--- src/rtl/instqueue_multi.sv ---
// Multi-issue instruction queue: circular buffer between fetch and decode that
// hands up to ISSUE oldest entries per cycle to registered decoder lanes.
module instqueue_multi #(
    parameter int IW    = 32,
    parameter int AW    = 32,
    parameter int DEPTH = 16,
    parameter int ISSUE = 2,
    localparam int CW   = $clog2(DEPTH + 1),
    localparam int SW   = $clog2(ISSUE + 1)
) (
    input  logic                clk_in,
    input  logic                rst_n_in,
    input  logic                rdy_in,
    input  logic                flush_in,
    input  logic                if_instqueue_en_in,
    input  logic [IW-1:0]       if_instqueue_inst_in,
    input  logic [AW-1:0]       if_instqueue_pc_in,
    output logic                instqueue_if_full_out,
    input  logic [SW-1:0]       decoder_instqueue_slots_in,
    output logic [ISSUE-1:0]    instqueue_decoder_valid_out,
    output logic [ISSUE*IW-1:0] instqueue_decoder_inst_out,
    output logic [ISSUE*AW-1:0] instqueue_decoder_pc_out,
    output logic [CW-1:0]       instqueue_count_out
);
    localparam int PW = $clog2(DEPTH);

    logic [IW-1:0]       inst_mem [DEPTH];
    logic [AW-1:0]       pc_mem   [DEPTH];
    logic [PW-1:0]       head;
    logic [PW-1:0]       tail;
    logic [CW-1:0]       count;
    logic                enq_p0;
    logic [SW-1:0]       deq_n_p0;
    logic [ISSUE-1:0]    vld_p1;
    logic [ISSUE*IW-1:0] inst_p1;
    logic [ISSUE*AW-1:0] pc_p1;

    // Dequeue size: slot request clamped to ISSUE and to the current occupancy.
    function automatic logic [SW-1:0] sat_deq(input logic [SW-1:0] slots,
                                              input logic [CW-1:0] cnt);
        int n;
        n = int'(slots);
        if (n > ISSUE)
            n = ISSUE;
        if (n > int'(cnt))
            n = int'(cnt);
        return SW'(n);
    endfunction

    // Stage p0: accept/dequeue decisions from start-of-cycle occupancy
    always_comb begin
        enq_p0   = if_instqueue_en_in && (count < CW'(DEPTH));
        deq_n_p0 = sat_deq(decoder_instqueue_slots_in, count);
    end

    assign instqueue_if_full_out = (count == CW'(DEPTH));
    assign instqueue_count_out   = count;

    always_ff @(posedge clk_in) begin
        if (rdy_in && !flush_in && enq_p0) begin
            inst_mem[tail] <= if_instqueue_inst_in;
            pc_mem[tail]   <= if_instqueue_pc_in;
        end
    end

    // Stage p1: pointer/count update and registered decoder lanes
    always_ff @(posedge clk_in or negedge rst_n_in) begin
        if (!rst_n_in) begin
            head    <= '0;
            tail    <= '0;
            count   <= '0;
            vld_p1  <= '0;
            inst_p1 <= '0;
            pc_p1   <= '0;
        end else if (rdy_in) begin
            if (flush_in) begin
                head    <= '0;
                tail    <= '0;
                count   <= '0;
                vld_p1  <= '0;
                inst_p1 <= '0;
                pc_p1   <= '0;
            end else begin
                tail  <= tail + PW'(enq_p0);
                head  <= head + PW'(deq_n_p0);
                count <= count + CW'(enq_p0) - CW'(deq_n_p0);
                for (int k = 0; k < ISSUE; k++) begin
                    if (k < int'(deq_n_p0)) begin
                        vld_p1[k]            <= 1'b1;
                        inst_p1[k*IW +: IW]  <= inst_mem[head + PW'(k)];
                        pc_p1[k*AW +: AW]    <= pc_mem[head + PW'(k)];
                    end else begin
                        vld_p1[k]            <= 1'b0;
                        inst_p1[k*IW +: IW]  <= '0;
                        pc_p1[k*AW +: AW]    <= '0;
                    end
                end
            end
        end
    end

    assign instqueue_decoder_valid_out = vld_p1;
    assign instqueue_decoder_inst_out  = inst_p1;
    assign instqueue_decoder_pc_out    = pc_p1;

endmodule

--- config.mk ---
export PLATFORM = ihp-sg13g2
export DESIGN_NAME = instqueue_multi
export DESIGN_NICKNAME = d
export VERILOG_FILES = /design/src/rtl/instqueue_multi.sv
export SDC_FILE = /design/constraint.sdc
export NUM_CORES = 2
export LEC_CHECK = 0
export BUFFER_PORTS_ARGS = -buffer_cell sg13g2_buf_4
export CAP_MARGIN = 20
export CORE_ASPECT_RATIO = 1.5
export CORE_MARGIN = 25
export CORE_UTILIZATION = 39
export CTS_BUF_LIST = sg13g2_buf_8
export CTS_CLUSTER_SIZE = 6
export DETAILED_ROUTE_END_ITERATION = 8
export GPL_ROUTABILITY_DRIVEN = 0
export MAX_ROUTING_LAYER = Metal4
export PLACE_DENSITY = 0.65
export SLEW_MARGIN = 10
export SYNTH_ARGS = -nofsm -noshare
export SYNTH_HDL_FRONTEND = slang
export SYNTH_SLANG_ARGS = --single-unit
--- constraint.sdc ---
create_clock -name clk_in -period 3 [get_ports clk_in]
set_input_delay 0.3 -clock clk_in [delete_from_list [all_inputs] [get_ports clk_in]]
set_output_delay 0.3 -clock clk_in [all_outputs]
set_load 0.01 [all_outputs]
==> results.ini <==
[hold_path]
min_to = instqueue_count_out[4]$_DFFE_PN0P_
holdCritStartpoint = decoder_instqueue_slots_in[0]
hold_path_depth = 4
min_path_type = in -> reg

[global_route]
grt.overflow.total = 0
grt_max_degree = 17
grt-busiest-layer = Metal2
grt_antenna_before_repair = 2
metal2_usage_pct = 23.3
grt_pass1_wl_mm = 361
grt_use_metal3_pct = 14.6
grt_usage_pct = 12.9
use_metal4_pct = 0.365
grt_pass1_vias = 41200

[cells_and_area]
utilization_pct = 44.8
fillers = 15800
layout_common_cells = 1167 x dfrbpq_1, 1154 x mux2_1, 1024 x tiehi, 535 x buf_1, 482 x mux4_1
syn_to_final_growth_pct = 14.1
num_antenna_cells = 0
final_common_cell = dfrbpq_1
drive_above_1_share_pct = 10.4
nets = 5839

[die]
rows = 172
nWellTaps = 0
core_mm2 = 0.282
start_util_pct = 39.2
die_y_um = 703
ios = 207
die_w_um = 485
die_area_mm2 = 0.341

[clock_tree]
cts_setup_buffers = 0
cts_buffer_depth = 4
postCtsResizedCells = 0
clkLatencyLatePin_ns = 0.50
clk_pin_slew_ns = 0.03
cts_root_buf = buf_8
cts_tree = built
htreeDepth = 5
postCtsHoldBufs = 58
clkSinkCount = 1167
numCtsBuffers = 244

[synthesis]
synthDistinctLibCells = 35
netlist_area_mm2 = 0.111
synth-simple-area-share_pct = 2.08
synth_comb_area_leader = multiplexers
yosysTopAreaCellShare_pct = 51.6
syn_avg_cell_area_um2 = 27.2
synth_compound_area_share_pct = 4.37
yosys_most_used_dff = dfrbpq_1
ys_top_cells_by_area = dfrbpq_1 52%, mux2_1 19%, mux4_1 17%
muxShareOfSynthArea_pct = 35.5
ys_ff_latch = 1167
synth_cells = 4075
synth_xor_area_share_pct = 0.0524
yosysSeqAreaShare_pct = 51.6
ys_warn_count = 1
yosysTopAreaCell = dfrbpq_1

[run_status]
outcome = finished with violations
violations = max-fanout violations

[route]
wl_metal4_mm = 7.17
wl_per_cell_um = 43.7
drc = 0
vias = 38800
ant_nets = 0
dr.pass1.iters = 5
wl_metal3_mm = 110
wl_metal2_mm = 135
drt-total-wl_mm = 252
drt_first_iter_violations = 2102
routed_via_density = 6.73

[sta]
slew_headroom_pct = 64.5
rsz0062_at_grt = no
setup_violations = 0
finalCriticalPeriod_ns = 2.36
finalCritPeriodShare_pct = 78.7
fmaxAchievable_mhz = 423
fin_skew_ns = 0.0149
setup_tns_ns = 0
finalHoldViolCount = 0
drv_fanout = 1
slew_viol_final = 0
worstMarginPinSlew_ns = 0.890

[worst_setup_path]
crit_type = reg -> reg
crit_path_end_kind = flip-flop
r2r_cells = 8
crit_arrival_ns = 2.74
crit_required_ns = 3.38
crit_fanout = 8
cp-start-kind = flip-flop
r2r_slack_ns = 0.64
r2r-start = head[2]$_DFFE_PN0P_
r2r-end = instqueue_decoder_inst_out[2]$_DFFE_PN0P_

[job]
cap_violations = 0

[placed_design]
portBuffers = 206
hpwl_mm = 189

[power_and_ir_drop]
p_per_area_mw_per_mm2 = 415
leakage_nw = 10500
ir_worst_vdd_mv = 5.81

==> layout make-up <==
cell class | count | area [um^2] | area share [%]
clock buffer | 248 | 5850 | 4.62
inverter | 57 | 319 | 0.252
multi-input combinational | 2354 | 46500 | 36.8
sequential | 1167 | 57200 | 45.2
tie | 1024 | 7430 | 5.87
timing repair buffer | 920 | 9210 | 7.28
==> per-layer routing <==
| metal | up-vias | share of wire (%) |
|---|---|---|
| Metal1 | 19300 | - |
| Metal2 | 18700 | 54 |
| Metal3 | 815 | 44 |
| Metal4 | 0 | 2.8 |
| Metal5 | - | 0 |
==> metrics by stage <==
step | hold WS, ns | cell area, um^2 | power (mW) | worst slack, ns | std cells
after floorplan | 0.293 | 118000 | 38.9 | 1.66 | 5098
after global placement | 0.283 | 120000 | 41.9 | 0.625 | 5464
after detailed placement | 0.286 | 120000 | 42.1 | 0.629 | 5464
after CTS | 0.0524 | 127000 | 52.5 | 0.659 | 5770
after global routing | 0.0465 | 127000 | 54.2 | 0.513 | 5770
final | 0.136 | 127000 | 52.5 | 0.638 | 5770
==> state kept, by name, summed over array words and instances (netlist names) <==
signal                       cells
head                             4
inst_mem                       512
tail                             4
pc_mem                         512
instqueue_count_out              5
instqueue_decoder_pc_out        64
instqueue_decoder_valid_out      2
instqueue_decoder_inst_out      64
==> where the power goes <==
part / total (mW) / switching [mW] / internal [mW]
logic: 14.9 / 5.31 / 9.62
clock network: 10.5 / 4.40 / 6.07
registers: 27.1 / 1.68 / 25.4
==> critical path: stages, from the launching register on <==
cell      delay (ns)
dfrbpq_1        0.34
buf_1           0.26
inv_2           0.19
nor2_1          0.31
buf_1           0.34
buf_2           0.28
a22oi_1         0.12
a21oi_1         0.25
a21o_1          0.13
==> synth_stat cells (4+ instances only) <==
master       n
a21o_1      75
a21oi_1     82
a221oi_1    11
a22oi_1    198
and2_1       6
buf_1      173
buf_16      11
buf_2       87
buf_4      114
buf_8      111
dfrbpq_1  1167
inv_1       54
mux2_1    1154
mux4_1     482
nand2_1     73
nand2b_1    16
nand3_1     45
nand3b_1     4
nand4_1     11
nor2_1      23
nor2_2      15
nor2b_1     21
nor3_1      13
nor3_2       4
o21ai_1     93
or2_1       11
xnor2_1      4
==> worst max path at each step <==
stage	start	to	slack (ns)	cells past startpoint
floorplan	flush_in	inst_mem[8][12]$_DFFE_PP_	1.66	9
global placement	flush_in	inst_mem[6][30]$_DFFE_PP_	0.63	8
detailed placement	flush_in	inst_mem[6][29]$_DFFE_PP_	0.63	8
CTS	instqueue_count_out[1]$_DFFE_PN0P_	instqueue_decoder_pc_out[13]$_DFFE_PN0P_	0.66	7
global route	head[2]$_DFFE_PN0P_	instqueue_decoder_inst_out[2]$_DFFE_PN0P_	0.51	8
finish	head[2]$_DFFE_PN0P_	instqueue_decoder_inst_out[2]$_DFFE_PN0P_	0.64	8
==> cells by family after synthesis <==
family | after synthesis
buffers and inverters | 553
AND/OR/NAND/NOR | 255
XOR/XNOR | 4
other | 1
AO/OA/AOI/OAI | 459
multiplexers | 1636
flip-flops | 1167
Note: power is estimated with default switching activity, not from simulation.
